$ cat src/rtl/ic_test_group_sequencer.sv
// Autonomous IC test-group sequencer: steps through the masked groups, holding each one-hot
// enable for DWELL_CYCLES and sampling group_pass. Define MANUAL_SEL_EN for the legacy static-select mode.
module ic_test_group_sequencer #(
  parameter int unsigned NUM_GROUPS   = 5,
  parameter int unsigned SEL_W        = 3,
  parameter int unsigned CNT_W        = 16,
  parameter int unsigned DWELL_CYCLES = 1024
) (
  input  logic                  clk,
  input  logic                  rst_n,
  input  logic                  start,
  input  logic                  abort,
  input  logic [NUM_GROUPS-1:0] group_mask,
  input  logic                  group_pass,
`ifdef MANUAL_SEL_EN
  input  logic [SEL_W-1:0]      manual_sel,
  input  logic                  manual_mode,
`endif
  output logic [NUM_GROUPS-1:0] group_en,
  output logic [SEL_W-1:0]      sel,
  output logic                  busy,
  output logic                  done,
  output logic [NUM_GROUPS-1:0] result,
  output logic                  any_fail
);

  typedef enum logic [1:0] {IDLE, SCAN, DWELL, DONE} state_e;

  localparam logic [SEL_W-1:0] SEL_NONE = '1;
  localparam logic [SEL_W-1:0] LAST_IDX = SEL_W'(NUM_GROUPS - 1);
  localparam logic [CNT_W-1:0] CNT_LOAD = CNT_W'(DWELL_CYCLES - 1);

  state_e                state_q;
  logic [SEL_W-1:0]      idx_q;
  logic [CNT_W-1:0]      cnt_q;
  logic [NUM_GROUPS-1:0] mask_q;
  logic [NUM_GROUPS-1:0] group_en_q;
  logic [SEL_W-1:0]      sel_q;
  logic                  busy_q;
  logic                  done_q;
  logic [NUM_GROUPS-1:0] result_q;
  logic                  any_fail_q;
  logic                  start_ok;

  // Out-of-range codes (including all-ones) decode to no enable.
  function automatic logic [NUM_GROUPS-1:0] onehot(input logic [SEL_W-1:0] i);
    logic [NUM_GROUPS-1:0] v;
    v = '0;
    for (int unsigned g = 0; g < NUM_GROUPS; g++) begin
      if (i == SEL_W'(g)) v[g] = 1'b1;
    end
    return v;
  endfunction

`ifdef MANUAL_SEL_EN
  assign start_ok = start && !abort && !manual_mode;
`else
  assign start_ok = start && !abort;
`endif

  always_ff @(posedge clk or negedge rst_n) begin
    if (!rst_n) begin
      state_q    <= IDLE;
      idx_q      <= '0;
      cnt_q      <= '0;
      mask_q     <= '0;
      group_en_q <= '0;
      sel_q      <= SEL_NONE;
      busy_q     <= 1'b0;
      done_q     <= 1'b0;
      result_q   <= '0;
      any_fail_q <= 1'b0;
    end else begin
      done_q <= 1'b0;
      if (abort && state_q != IDLE) begin
        state_q    <= IDLE;
        group_en_q <= '0;
        sel_q      <= SEL_NONE;
        busy_q     <= 1'b0;
      end else begin
        case (state_q)
          IDLE: begin
`ifdef MANUAL_SEL_EN
            if (manual_mode) begin
              group_en_q <= onehot(manual_sel);
              sel_q      <= manual_sel;
            end else begin
              group_en_q <= '0;
              sel_q      <= SEL_NONE;
            end
`endif
            if (start_ok) begin
              mask_q   <= group_mask;
              result_q <= '0;
              idx_q    <= '0;
              busy_q   <= 1'b1;
              state_q  <= SCAN;
            end
          end
          SCAN: begin
            if (mask_q[idx_q]) begin
              group_en_q <= onehot(idx_q);
              sel_q      <= idx_q;
              cnt_q      <= CNT_LOAD;
              state_q    <= DWELL;
            end else if (idx_q == LAST_IDX) begin
              state_q <= DONE;
            end else begin
              idx_q <= idx_q + 1'b1;
            end
          end
          DWELL: begin
            if (cnt_q != '0) begin
              cnt_q <= cnt_q - 1'b1;
            end else begin
              result_q[idx_q] <= group_pass;
              group_en_q      <= '0;
              sel_q           <= SEL_NONE;
              if (idx_q == LAST_IDX) begin
                state_q <= DONE;
              end else begin
                idx_q   <= idx_q + 1'b1;
                state_q <= SCAN;
              end
            end
          end
          DONE: begin
            done_q     <= 1'b1;
            busy_q     <= 1'b0;
            any_fail_q <= |(mask_q & ~result_q);
            state_q    <= IDLE;
          end
          default: state_q <= IDLE;
        endcase
      end
    end
  end

  assign group_en = group_en_q;
  assign sel      = sel_q;
  assign busy     = busy_q;
  assign done     = done_q;
  assign result   = result_q;
  assign any_fail = any_fail_q;

endmodule
$ cat config.mk
export PLATFORM = asap7
export DESIGN_NAME = ic_test_group_sequencer
export DESIGN_NICKNAME = d
export VERILOG_FILES = /design/src/rtl/ic_test_group_sequencer.sv
export SDC_FILE = /design/constraint.sdc
export NUM_CORES = 1
export LEC_CHECK = 0
export BUFFER_PORTS_ARGS = -buffer_cell BUFx2_ASAP7_75t_R
export CORE_AREA = 0.5 0.5 7 9.8
export CORNER = TC
export CTS_BUF_LIST = BUFx4_ASAP7_75t_R BUFx8_ASAP7_75t_R
export DETAILED_ROUTE_END_ITERATION = 16
export DIE_AREA = 0 0 7.5 10.3
export PLACE_DENSITY = 0.8
export SYNTH_ARGS = -nofsm -noshare
export SYNTH_HDL_FRONTEND = slang
export SYNTH_SLANG_ARGS = --single-unit
$ cat constraint.sdc
# times in ps, capacitances in fF
create_clock -name clk -period 660 [get_ports clk]
set_input_delay 132 -clock clk [delete_from_list [all_inputs] [get_ports clk]]
set_output_delay 132 -clock clk [all_outputs]
set_load 2 [all_outputs]
$ cat asap7_excerpts/config.mk
# From asap7/config.mk (excerpt)
# A value set with ?= is a default, which the design's own settings replace.
export DONT_USE_CELLS          = *x1p*_ASAP7* *xp*_ASAP7*
export DONT_USE_CELLS          += SDF* ICG*
export PLACE_DENSITY ?= 0.60
export MIN_ROUTING_LAYER       ?= M2
export MIN_CLK_ROUTING_LAYER   ?= M4
export MAX_ROUTING_LAYER       ?= M7
$ cat asap7_excerpts/tech.lef
# From asap7/lef/asap7_tech_1x_201209.lef (excerpt)
LAYER M1
  TYPE ROUTING ;
  DIRECTION VERTICAL ;
  PITCH 0.036 ;
  WIDTH 0.018 ;
END M1
LAYER M2
  TYPE ROUTING ;
  DIRECTION HORIZONTAL ;
  WIDTH 0.018 ;
  PITCH 0.045 0.036 ;
END M2
LAYER M3
  TYPE ROUTING ;
  DIRECTION VERTICAL ;
  PITCH 0.036 ;
  WIDTH 0.018 ;
END M3
LAYER M4
  TYPE ROUTING ;
  DIRECTION HORIZONTAL ;
  PITCH 0.048 ;
  WIDTH 0.024 ;
END M4
LAYER M5
  TYPE ROUTING ;
  DIRECTION VERTICAL ;
  PITCH 0.048 ;
  WIDTH 0.024 ;
END M5
LAYER M6
  TYPE ROUTING ;
  DIRECTION HORIZONTAL ;
  PITCH 0.064 ;
  WIDTH 0.032 ;
END M6
LAYER M7
  TYPE ROUTING ;
  DIRECTION VERTICAL ;
  PITCH 0.064 ;
  WIDTH 0.032 ;
  TYPE ROUTING ;
  DIRECTION VERTICAL ;
END M7
# From asap7/lef/asap7sc7p5t_28_R_1x_220121a.lef (excerpt)
SITE asap7sc7p5t
  CLASS CORE ;
  SIZE 0.054 BY 0.270 ;
END asap7sc7p5t
$ cat asap7_excerpts/setRC.tcl
# From asap7/setRC.tcl (excerpt)
# kohm/um and fF/um, for estimates until the routed wires are extracted.
set_layer_rc -layer M2 -resistance 4.62311E-02 -capacitance 1.84542E-01
set_layer_rc -layer M3 -resistance 3.63251E-02 -capacitance 1.53955E-01
set_layer_rc -layer M4 -resistance 2.03083E-02 -capacitance 1.89434E-01
set_layer_rc -layer M5 -resistance 1.93005E-02 -capacitance 1.71593E-01
set_layer_rc -layer M6 -resistance 1.18619E-02 -capacitance 1.76146E-01
set_layer_rc -layer M7 -resistance 1.25311E-02 -capacitance 1.47030E-01
set_wire_rc -signal -resistance 3.23151E-02 -capacitance 1.73323E-01
set_wire_rc -clock -resistance 5.13971E-02 -capacitance 1.44549E-01
$ cat asap7_excerpts/cells.lib
/* Parts of the Liberty data used for synthesis and timing (excerpt, values as in the source).
   Cells: for some kinds of gate, the type with the most total area after synthesis (run 1). Some
   cells of the worst setup path after synthesis (run 1) are included. Some of that path's arcs have
   their delay table, with only the index points near the path's slews and loads. Where several
   tables fit an arc's edges, the slowest sets its delay; tables that set no delay on this path are
   left out. All files have the units and conditions of the first. Other cells, attributes and
   tables are omitted. */
/* asap7/lib/NLDM/asap7sc7p5t_AO_RVT_TT_nldm_211120.lib.gz */
library (asap7sc7p5t_AO_RVT_TT_nldm_211120) {
  delay_model : table_lookup;
  capacitive_load_unit (1,ff);
  leakage_power_unit : "1pW";
  time_unit : "1ps";
  voltage_unit : "1V";
  input_threshold_pct_fall : 50;
  input_threshold_pct_rise : 50;
  nom_temperature : 25;
  nom_voltage : 0.7;
  output_threshold_pct_fall : 50;
  output_threshold_pct_rise : 50;
  slew_lower_threshold_pct_fall : 10;
  slew_lower_threshold_pct_rise : 10;
  slew_upper_threshold_pct_fall : 90;
  slew_upper_threshold_pct_rise : 90;
  operating_conditions (PVT_0P7V_25C) {
    process : 1;
    temperature : 25;
    voltage : 0.7;
  }
  lu_table_template (delay_template_7x7_x1) {
    variable_1 : input_net_transition;
    variable_2 : total_output_net_capacitance;
  }
  cell (AO21x1_ASAP7_75t_R) {
    area : 0.08748;
    leakage_power () {
      value : 121.333;
    }
    pin (Y) {
      direction : output;
      function : "(A1 * A2) + (B)";
      max_capacitance : 46.08;
      timing () {
        related_pin : "B";
        timing_sense : positive_unate;
        timing_type : combinational;
        when : "(!A1 * A2)";
        cell_fall (delay_template_7x7_x1) {
          index_1 ("10, 20, 40");
          index_2 ("0.72, 1.44");
          values ( \
            "22.0584, 25.1099", \
            "24.6174, 27.6486", \
            "28.9417, 32.0751" \
          );
        }
      }
    }
    pin (A1) {
      direction : input;
      capacitance : 0.556025;
      rise_capacitance : 0.556025;
      fall_capacitance : 0.547479;
    }
    pin (A2) {
      direction : input;
      capacitance : 0.57002;
      rise_capacitance : 0.57002;
      fall_capacitance : 0.56961;
    }
    pin (B) {
      direction : input;
      capacitance : 0.570737;
      rise_capacitance : 0.56451;
      fall_capacitance : 0.570737;
    }
  }
  cell (AOI21x1_ASAP7_75t_R) {
    area : 0.11664;
    pin (Y) {
      direction : output;
      function : "(!A1 * !B) + (!A2 * !B)";
      max_capacitance : 23.04;
      timing () {
        related_pin : "A2";
        timing_sense : negative_unate;
        timing_type : combinational;
        cell_rise (delay_template_7x7_x1) {
          index_1 ("10, 20");
          index_2 ("0.36, 0.72");
          values ( \
            "10.205, 11.6247", \
            "12.4691, 14.1163" \
          );
        }
      }
    }
    pin (A1) {
      direction : input;
      capacitance : 1.11252;
      rise_capacitance : 1.09883;
      fall_capacitance : 1.11252;
    }
    pin (A2) {
      direction : input;
      capacitance : 0.963289;
      rise_capacitance : 0.963289;
      fall_capacitance : 0.962465;
    }
    pin (B) {
      direction : input;
      capacitance : 1.13437;
      rise_capacitance : 1.13437;
      fall_capacitance : 1.1324;
    }
  }
}
/* asap7/lib/NLDM/asap7sc7p5t_INVBUF_RVT_TT_nldm_220122.lib.gz */
library (asap7sc7p5t_INVBUF_RVT_TT_nldm_211120) {
  lu_table_template (delay_template_7x7_x1) {
    variable_1 : input_net_transition;
    variable_2 : total_output_net_capacitance;
  }
  cell (BUFx3_ASAP7_75t_R) {
    area : 0.08748;
    pin (Y) {
      direction : output;
      function : "A";
      max_capacitance : 92.16;
      timing () {
        related_pin : "A";
        timing_sense : positive_unate;
        timing_type : combinational;
        cell_fall (delay_template_7x7_x1) {
          index_1 ("5, 10, 20");
          index_2 ("2.88, 5.76, 11.52");
          values ( \
            "18.8667, 22.6254, 29.2754", \
            "20.5664, 24.3236, 30.9962", \
            "24.2364, 27.9728, 34.4761" \
          );
        }
      }
    }
    pin (A) {
      direction : input;
      capacitance : 0.62959;
      rise_capacitance : 0.62959;
      fall_capacitance : 0.629566;
    }
  }
}
/* asap7/lib/NLDM/asap7sc7p5t_OA_RVT_TT_nldm_211120.lib.gz */
library (asap7sc7p5t_OA_RVT_TT_nldm_211120) {
  lu_table_template (delay_template_7x7_x1) {
    variable_1 : input_net_transition;
    variable_2 : total_output_net_capacitance;
  }
  cell (OA21x2_ASAP7_75t_R) {
    area : 0.10206;
    pin (Y) {
      direction : output;
      function : "(A1 * B) + (A2 * B)";
      max_capacitance : 92.16;
      timing () {
        related_pin : "B";
        timing_sense : positive_unate;
        timing_type : combinational;
        when : "(A1 * !A2)";
        cell_fall (delay_template_7x7_x1) {
          index_1 ("10, 20");
          index_2 ("1.44, 2.88");
          values ( \
            "18.7101, 21.695", \
            "22.3075, 25.2924" \
          );
        }
      }
    }
    pin (A1) {
      direction : input;
      capacitance : 0.554684;
      rise_capacitance : 0.547145;
      fall_capacitance : 0.554684;
    }
    pin (A2) {
      direction : input;
      capacitance : 0.584891;
      rise_capacitance : 0.583924;
      fall_capacitance : 0.584891;
    }
    pin (B) {
      direction : input;
      capacitance : 0.572654;
      rise_capacitance : 0.572654;
      fall_capacitance : 0.565111;
    }
  }
}
/* asap7/lib/NLDM/asap7sc7p5t_SEQ_RVT_TT_nldm_220123.lib */
library (asap7sc7p5t_SEQ_RVT_TT_nldm_220123) {
  cell (DFFASRHQNx1_ASAP7_75t_R) {
    area : 0.37908;
    leakage_power () {
      value : 288.555;
    }
    pin (QN) {
      direction : output;
      function : "IQN";
      max_capacitance : 46.08;
    }
    pin (CLK) {
      direction : input;
      capacitance : 0.462899;
      rise_capacitance : 0.462899;
      fall_capacitance : 0.461096;
    }
    pin (D) {
      direction : input;
      capacitance : 0.561679;
      rise_capacitance : 0.561679;
      fall_capacitance : 0.558755;
    }
    pin (RESETN) {
      direction : input;
      capacitance : 0.73979;
      rise_capacitance : 0.73979;
      fall_capacitance : 0.737324;
    }
    pin (SETN) {
      direction : input;
      capacitance : 1.07945;
      rise_capacitance : 1.07724;
      fall_capacitance : 1.07945;
    }
    ff (IQN,IQNN) {
      clear : "!SETN";
      clocked_on : "CLK";
      next_state : "!D";
      preset : "!RESETN";
    }
  }
}
/* asap7/lib/NLDM/asap7sc7p5t_SIMPLE_RVT_TT_nldm_211120.lib.gz */
library (asap7sc7p5t_SIMPLE_RVT_TT_nldm_211120) {
  lu_table_template (delay_template_7x7_x1) {
    variable_1 : input_net_transition;
    variable_2 : total_output_net_capacitance;
  }
  cell (AND3x1_ASAP7_75t_R) {
    area : 0.08748;
    leakage_power () {
      value : 100.76;
    }
    pin (Y) {
      direction : output;
      function : "(A * B * C)";
      max_capacitance : 46.08;
    }
    pin (A) {
      direction : input;
      capacitance : 0.589755;
      rise_capacitance : 0.589102;
      fall_capacitance : 0.589755;
    }
    pin (B) {
      direction : input;
      capacitance : 0.553015;
      rise_capacitance : 0.553015;
      fall_capacitance : 0.541101;
    }
    pin (C) {
      direction : input;
      capacitance : 0.55229;
      rise_capacitance : 0.55229;
      fall_capacitance : 0.539277;
    }
  }
  cell (NAND2x1_ASAP7_75t_R) {
    area : 0.08748;
    leakage_power () {
      value : 91.2355;
    }
    pin (Y) {
      direction : output;
      function : "(!A) + (!B)";
      max_capacitance : 46.08;
    }
    pin (A) {
      direction : input;
      capacitance : 0.990183;
      rise_capacitance : 0.990183;
      fall_capacitance : 0.953971;
    }
    pin (B) {
      direction : input;
      capacitance : 0.990331;
      rise_capacitance : 0.988843;
      fall_capacitance : 0.990331;
    }
  }
  cell (OR3x1_ASAP7_75t_R) {
    area : 0.08748;
    pin (Y) {
      direction : output;
      function : "(A) + (B) + (C)";
      max_capacitance : 46.08;
      timing () {
        related_pin : "C";
        timing_sense : positive_unate;
        timing_type : combinational;
        cell_fall (delay_template_7x7_x1) {
          index_1 ("10, 20, 40");
          index_2 ("2.88, 5.76");
          values ( \
            "38.621, 48.8835", \
            "40.6799, 50.9759", \
            "44.4442, 54.7112" \
          );
        }
      }
    }
    pin (A) {
      direction : input;
      capacitance : 0.591509;
      rise_capacitance : 0.591509;
      fall_capacitance : 0.589412;
    }
    pin (B) {
      direction : input;
      capacitance : 0.553062;
      rise_capacitance : 0.541743;
      fall_capacitance : 0.553062;
    }
    pin (C) {
      direction : input;
      capacitance : 0.553348;
      rise_capacitance : 0.540973;
      fall_capacitance : 0.553348;
    }
  }
}
======== The excerpt's cells in the synthesized netlist (run 1) ========
cells by type
  cell                           number  area of all instances (um^2)
  DFFASRHQNx1                    42      15.921
  AO21x1                         24      2.100
  AND3x1                         16      1.400
  NAND2x1                        16      1.400
  OA21x2                         7       0.714
  AOI21x1                        6       0.700
  BUFx3                          4       0.350
  OR3x1                          4       0.350
  types not in the excerpt (27)  115     11.212
  all cells                      234     34.146

======== Worst setup path after synthesis (run 1), arc by arc ========
Ideal clock, no wire load.
start of the path
  path kind ............................... input port to flip-flop
  input arrival ........................... 132.0 ps
arcs
  cell     arc      edge in and out  slew at the input (ps)  fanout  load capacitance (fF)  arc delay (ps)
  BUFx2    A to Y   fall to fall     0.0                     6       4.32                   22.4
  OR3x1    C to Y   fall to fall     19.0                    4       3.90                   44.1
  AO21x1   B to Y   fall to fall     32.7                    1       0.63                   27.0
  BUFx3    A to Y   fall to fall     9.8                     7       5.19                   23.5
  OA21x2   B to Y   fall to fall     16.3                    1       0.63                   19.3
  BUFx3    A to Y   fall to fall     11.0                    9       8.84                   28.3
  AO21x1   B to Y   fall to fall     24.2                    1       0.96                   26.5
  AOI21x1  A2 to Y  fall to rise     11.7                    1       0.56                   11.4
end of the path
  arrival ................................. 334.5 ps
  required time ........................... 633.7 ps
  path slack .............................. 299.2 ps

==> impl_metrics.tcl, run 1 <==
set metrics [dict create \
    status "finished clean" \
    finalCritPeriodShare 0.5617 \
    grt_first_pass_wirelength_um 1004 \
    place_ws_ps 282.7 \
    holdPathEnd "cnt_q[15]" \
    drv_cap 0 \
    required_ps 699 \
    vias 2350 \
    die_area_um2 77.25 \
    worstHoldPathCells 1 \
    yosysWarnings 1 \
    cts-resized-gates 0 \
    cts.clk_slew.worst_paths_ps 25 \
    drc 0 \
    utilization 0.6651 \
    syn_area_um2 34.15 \
    rrSetupSlack_ps 289 \
    m4WireLength_um 45 \
    holdCritPathClass "flip-flop to flip-flop" \
    cts_tree "done" \
    syn_avg_cell_area_um2 0.1459 \
    synth_cell_types 35 \
    grt_max_degree 43 \
    rr_endpoint "cnt_q[10]" \
    start_util 0.5788 \
    reg2reg_depth 6 \
    first_pass_iters 4 \
    crit_start "idx_q[0]" \
    clk_latency_ps 57 \
    r2r-start "idx_q[0]" \
    cts_setup_buffers 0 \
    gr-usage-all-layers 0.09929 \
    vdd_drop_max_mv 1.823 \
    fin_skew_ps 3.858 \
    grt_pass1_vias 2228 \
    final_cell_area_um2 39.23 \
    maxSlewViolCount 0 \
    numPortBuffers 25 \
    tns_ps 0 \
    critPathLaunchType "flip-flop" \
    vias_per_cell 6.492 \
    gp_congestion 0.5362 \
    worstHoldStart "cnt_q[15]" \
    n_antenna_cell 0 \
    power_density_mw_per_mm2 7450 \
    hold_violations 0 \
    ios 26 \
    wl_per_cell_um 1.616 \
    syn_inst 234 \
    rsz0062_at_grt "false" \
    wl_m2_um 190 \
    coreArea_um2 58.99 \
    seq_area_frac_synth 0.4663 \
    drt.antenna.violating_nets 0 \
    drive_gt1_frac 0.2143 \
    finalCriticalPeriod_ps 370.7 \
    final_nets 303 \
    drtIter0Drc 36 \
    fmax_ghz 2.697 \
    end_kind "flip-flop" \
    nFillCells 339 \
    cts_num_sinks 42 \
    slew_headroom 0.4015 \
    cts_root_buf "BUFx4" \
    setup_slack_ps 289.3 \
    cp.arrival_ps 410 \
    ctsHoldBuffers 0 \
    grt-ovfl-total 0 \
    num_rows 34 \
    die-height_um 10.30 \
    tightest_slew_ps 191.5 \
    numCtsBuffers 5 \
    routed-wl-m3_um 335 \
    cts_htree_levels 2 \
    worstSetupPathType "flip-flop to flip-flop" \
    die_width_um 7.500 \
    area_growth_pct 14.90 \
    crit_fanout 14 \
    post_dp_cell_area_um2 38.45 \
    hpwl_um 427 \
    final-setup-viol-count 0 \
    synth_seq_cells 42 \
    drt_wl_total_um 585 \
    p_leak_uw 0.02630 \
    cts_max_path_buffers 2 \
]
## worst max-delay path: stages, from the launching register on
cell and delay (ps):
DFFASRHQNx1 91, AND2x2 42, OA211x2 39, AOI221x1 60, NOR2x2 64, OAI21x1 23, OA21x2 25
## stage by stage
stage | total power, µW | std cells | hold slack, ps
after floorplan | 237.5 | 275 | 53.78
after global placement | 247.7 | 354 | 57.66
after detailed placement | 249.2 | 354 | 56.91
after CTS | 291.9 | 362 | 56.16
after global routing | 302.6 | 362 | 58.88
final | 292.3 | 362 | 55.54
## state kept, by name, summed over array words and instances, names as in the netlist
name	flops
cnt_q	16
group_en	5
mask_q	5
result	5
idx_q	3
sel	3
state_q	2
any_fail	1
busy	1
done	1
## placed cells by master (no fill, tap or decap), types with 2 or more instances in the layout
| cell type | synthesis | layout |
|---|---|---|
| BUFx4 | 0 | 7 |
| BUFx2 | 7 | 25 |
| OR3x1 | 4 | 4 |
| NOR3x1 | 2 | 2 |
| AND4x1 | 5 | 5 |
| AND4x2 | 3 | 3 |
| TIEHIx1 | 1 | 42 |
| OR2x2 | 2 | 2 |
| OA211x2 | 3 | 3 |
| OA21x2 | 7 | 7 |
| OAI21x1 | 11 | 11 |
| NAND2x1 | 16 | 16 |
| AOI22x1 | 3 | 3 |
| OAI22x1 | 4 | 4 |
| AOI21x1 | 6 | 6 |
| AND3x1 | 16 | 16 |
| NOR2x1 | 9 | 9 |
| AO22x1 | 2 | 2 |
| AO32x1 | 10 | 10 |
| AO21x1 | 24 | 24 |
| AO21x2 | 2 | 2 |
| AND2x2 | 7 | 7 |
| AOI211x1 | 2 | 2 |
| DFFASRHQNx1 | 42 | 42 |
| INVx1 | 30 | 30 |
## layer usage
layer / track usage / share of wire / vias up
M1: - / - / 894
M2: 0.2063 / 0.32 / 1303
M3: 0.2249 / 0.57 / 132
M4: 0.02195 / 0.077 / 21
M5: 0.02799 / 0.022 / 0
M6: 0 / 0 / 0
M7: 0 / 0 / -
## Yosys cell counts (all sizes together)
cell type,n,share of area
DFFASRHQN,42,0.47
INV,30,0.038
AO21,26,0.067
AND3,16,0.041
NAND2,16,0.041
BUF,14,0.038
OAI21,11,0.038
AO32,10,0.034
NOR2,10,0.027
AND4,8,0.025
AND2,7,0.018
OA21,7,0.021
AOI21,6,0.020
OAI22,4,0.017
OR3,4,0.010
AOI22,3,0.013
OA211,3,0.010
AO22,2,0.0077
AOI211,2,0.010
NOR3,2,0.0094
OR2,2,0.0051
AND5,1,0.0085
AO221,1,0.0043
AO222,1,0.0051
AOI221,1,0.0060
MAJ,1,0.0038
OR4,1,0.0030
TIEHI,1,0.0013
XNOR2,1,0.0047
XOR2,1,0.0047
## cell families (layout without fill, tap and decap cells)
logic type	count (synthesis)	after routing	share of synthesized area
adder cells (fa/ha/maj)	1	1	0.003843
XOR/XNOR	2	2	0.009394
flip-flops	42	42	0.4663
AND/OR/NAND/NOR	67	67	0.1887
other	1	42	0.001281
AO/OA/AOI/OAI	77	77	0.2541
buffers and inverters	44	63	0.07643
## power by group
| part | switching (µW) | internal [µW] | total, µW |
|---|---|---|---|
| clock | 24.3 | 19.7 | 44.0 |
| sequential | 28.7 | 92.9 | 122 |
| combinational | 69.3 | 57.3 | 127 |
| total | 122 | 170 | 292 |
## final cells by class
cell class                      instances  area, µm²  area share
Clock buffer                            7     0.7144     0.01821
Clock inverter                          1    0.07290    0.001858
Inverter                               30      1.312     0.03344
Multi-Input combinational cell        147      15.57      0.3969
Sequential cell                        42      15.92      0.4058
Tap cell                               68      1.983     0.05054
Tie cell                               42      1.837     0.04682
Timing Repair Buffer                   25      1.823     0.04645
## how the worst max path moves through the flow
| stage | endpoint | slack, ps | depth (start not counted) |
|---|---|---|---|
| final | cnt_q[10] | 289 | 6 |
| after global routing | group_en[0] | 278 | 5 |
| after CTS | group_en[0] | 292 | 5 |
| after detailed placement | cnt_q[14] | 283 | 7 |
| after global placement | cnt_q[14] | 287 | 7 |
| after floorplan | cnt_q[5] | 299 | 8 |
Power figures use the tool's default switching activity.
==> inputs of run 2 (changes only) <==
--- a/config.mk
+++ b/config.mk
@@ -6,12 +6,12 @@
 export NUM_CORES = 1
 export LEC_CHECK = 0
 export BUFFER_PORTS_ARGS = -buffer_cell BUFx2_ASAP7_75t_R
-export CORE_AREA = 0.5 0.5 7 9.8
+export CORE_AREA = 0.5 0.5 7.3 10.2
 export CORNER = TC
 export CTS_BUF_LIST = BUFx4_ASAP7_75t_R BUFx8_ASAP7_75t_R
 export DETAILED_ROUTE_END_ITERATION = 16
-export DIE_AREA = 0 0 7.5 10.3
-export PLACE_DENSITY = 0.8
+export DIE_AREA = 0 0 7.8 10.7
+export PLACE_DENSITY = 0.78
 export SYNTH_ARGS = -nofsm -noshare
 export SYNTH_HDL_FRONTEND = slang
 export SYNTH_SLANG_ARGS = --single-unit
==> constraint.sdc (replaced) <==
# times in ps, capacitances in fF
create_clock -name clk -period 300 [get_ports clk]
set_input_delay 60 -clock clk [delete_from_list [all_inputs] [get_ports clk]]
set_output_delay 60 -clock clk [all_outputs]
set_load 2 [all_outputs]
==> run 2 against run 1 <==
  * Final cell count increased by 11%
  * Clock power is 120% higher
  * Die area grew 8.0%
  * Sequential cell count did not move
  * Clock skew up 0.72 ps
  * First-iteration DRC count increased by 8.3%
  * Critical path depth up 1
  * Hold slack got worse by 36 ps
  * Count of clock-buffer cells in the layout down 1
  * Cell area increased by 9.3%
  * Non-clock buffer count rose by 38
  * Register-to-register slack worse by 280 ps
  * Largest power group unchanged
==> impl_metrics.tcl, run 2 (synthesized netlist as in run 1, its figures left out) <==
set metrics [dict create \
    fmax_ghz 3.404 \
    hpwl_um 485.7 \
    place_ws_ps 0.2357 \
    cts_max_path_buffers 2 \
    grt_first_pass_wirelength_um 1032 \
    cts_htree_levels 2 \
    post_dp_cell_area_um2 41.42 \
    final_cell_area_um2 42.87 \
    combPwrFrac 0.541 \
    vias_per_cell 6.211 \
    hold_violations 0 \
    drive_gt1_frac 0.3102 \
    numPortBuffers 25 \
    grt_pass1_vias 2407 \
    m4WireLength_um 43 \
    die_area_um2 83.46 \
    fin_skew_ps 4.574 \
    regMostFlops "cnt_q" \
    num_rows 35 \
    p_leak_uw 0.03322 \
    wl_m2_um 195 \
    utilization 0.6720 \
    n_antenna_cell 0 \
    ctsHoldBuffers 0 \
    final-setup-viol-count 0 \
    reg2reg_depth 7 \
    finalCriticalPeriod_ps 293.8 \
    start_util 0.5353 \
    end_kind "flip-flop" \
    cp_top_family "simple AND/OR/NAND/NOR gates" \
    p_clk_frac 0.133 \
    largest_reg_flops 16 \
    area_growth_pct 25.54 \
    setup_slack_ps 6.194 \
    required_ps 341 \
    clk_latency_ps 58 \
    cts-resized-gates 0 \
    slowest_stage "DFFASRHQNx1" \
    wl_per_cell_um 1.565 \
    drt.antenna.violating_nets 0 \
    drtIter0Drc 39 \
    first_pass_iters 4 \
    status "finished clean" \
    die-height_um 10.70 \
    cp.arrival_ps 335 \
    final_cell_mix "DFFASRHQNx1 (42), TIEHIx1 (42), BUFx3 (36)" \
    seq_power_share 0.326 \
    ios 26 \
    cpPeakStageDelay_ps 76 \
    cts_num_sinks 42 \
    r2r-start "idx_q[2]" \
    grt_max_degree 30 \
    nFillCells 342 \
    total_power_uw 715.3 \
    maxSlewViolCount 0 \
    drc 0 \
    gr-usage-all-layers 0.09933 \
    p_int_uw 429.7 \
    holdCritPathClass "input pin to asynchronous set/reset pin" \
    power_density_mw_per_mm2 16690 \
    worstSetupPathType "flip-flop to flip-flop" \
    grt-ovfl-total 0 \
    critPathLaunchType "flip-flop" \
    rsz0062_at_grt "true" \
    drt_wl_total_um 629 \
    tightest_slew_ps 139.4 \
    multi_input_area_um2 15.72 \
    cts.clk_slew.worst_paths_ps 26 \
    routed-wl-m3_um 375 \
    critPathBufInv 1 \
    p_switching_uw 285.6 \
    p_sw_frac 0.3992 \
    vias 2497 \
    cts_root_buf "BUFx4" \
    register_area_um2 15.92 \
    rr_endpoint "cnt_q[12]" \
    cts_tree "done" \
    cp_cell_sequence "AND2x4, OA211x2, AOI221x1, BUFx3, NOR2x2, AOI211x1, OR2x2" \
    final_nets 341 \
    rrSetupSlack_ps 6 \
    slew_headroom 0.5645 \
    gp_congestion 0.5681 \
    vdd_drop_max_mv 3.846 \
    top_layer "M5" \
    drv_cap 0 \
    die_width_um 7.800 \
    coreArea_um2 63.79 \
    crit_fanout 14 \
    finalCritPeriodShare 0.9794 \
    numCtsBuffers 5 \
]
run 2: final cells by class:
| class | count | share of cell area |
|---|---|---|
| tie cells | 42 | 0.04286 |
| multi-input cells | 147 | 0.3667 |
| flip-flops and latches | 42 | 0.3714 |
| repair buffers | 63 | 0.1228 |
| inverters | 30 | 0.03061 |
| well taps | 70 | 0.04762 |
| clock buffers | 6 | 0.01429 |
| clock inverters | 2 | 0.003741 |
run 2: metal layers:
layer / GRT usage / vias up
M1: - / 970
M2: 0.1890 / 1381
M3: 0.2431 / 123
M4: 0.01753 / 23
M5: 0.02651 / 0
M6: 0 / 0
M7: 0 / -
run 2: metrics by stage:
step	instances	TNS [ps]	hold WS [ps]
after floorplan	275	-164.7	33.33
after global placement	387	0	59.28
after detailed placement	387	0	59.91
after CTS	397	0	19.74
after global routing	402	-2.095	17.44
final	402	0	19.80
run 2: what timing repair did:
item / CTS / global route
setup buffers: 2 / 5
endpoints found under the setup margin: 4 / 14
gates cloned: 0 / 0
pin swaps: 0 / 1
hold endpoints to repair: 0 / 0
run 2: power groups by stage:
stage,registers (µW),clock network [µW],logic (µW)
floorplan,242,0,286
global placement,242,0,363
detailed placement,243,0,368
finish,233,95.2,387
global route,236,102,405
CTS,238,96.4,370
run 2: worst register-to-register path: cells and delay by family (launching register included):
family	cells	stage delay, ps
DFF	1	76
AOI/OAI and AO/OA	3	85
and+or+nand+nor	3	85
buffers and inverters	1	32
run 2: how the worst max path moves through the flow:
stage	to	slack (ps)	from	cells past startpoint
after floorplan	idx_q[2]	-21	idx_q[2]	7
after global placement	idx_q[2]	1	idx_q[2]	7
after detailed placement	idx_q[2]	0.2	idx_q[2]	7
after CTS	idx_q[0]	1	cnt_q[2]	6
after global routing	cnt_q[12]	-1	idx_q[2]	7
final	cnt_q[12]	6	idx_q[2]	7
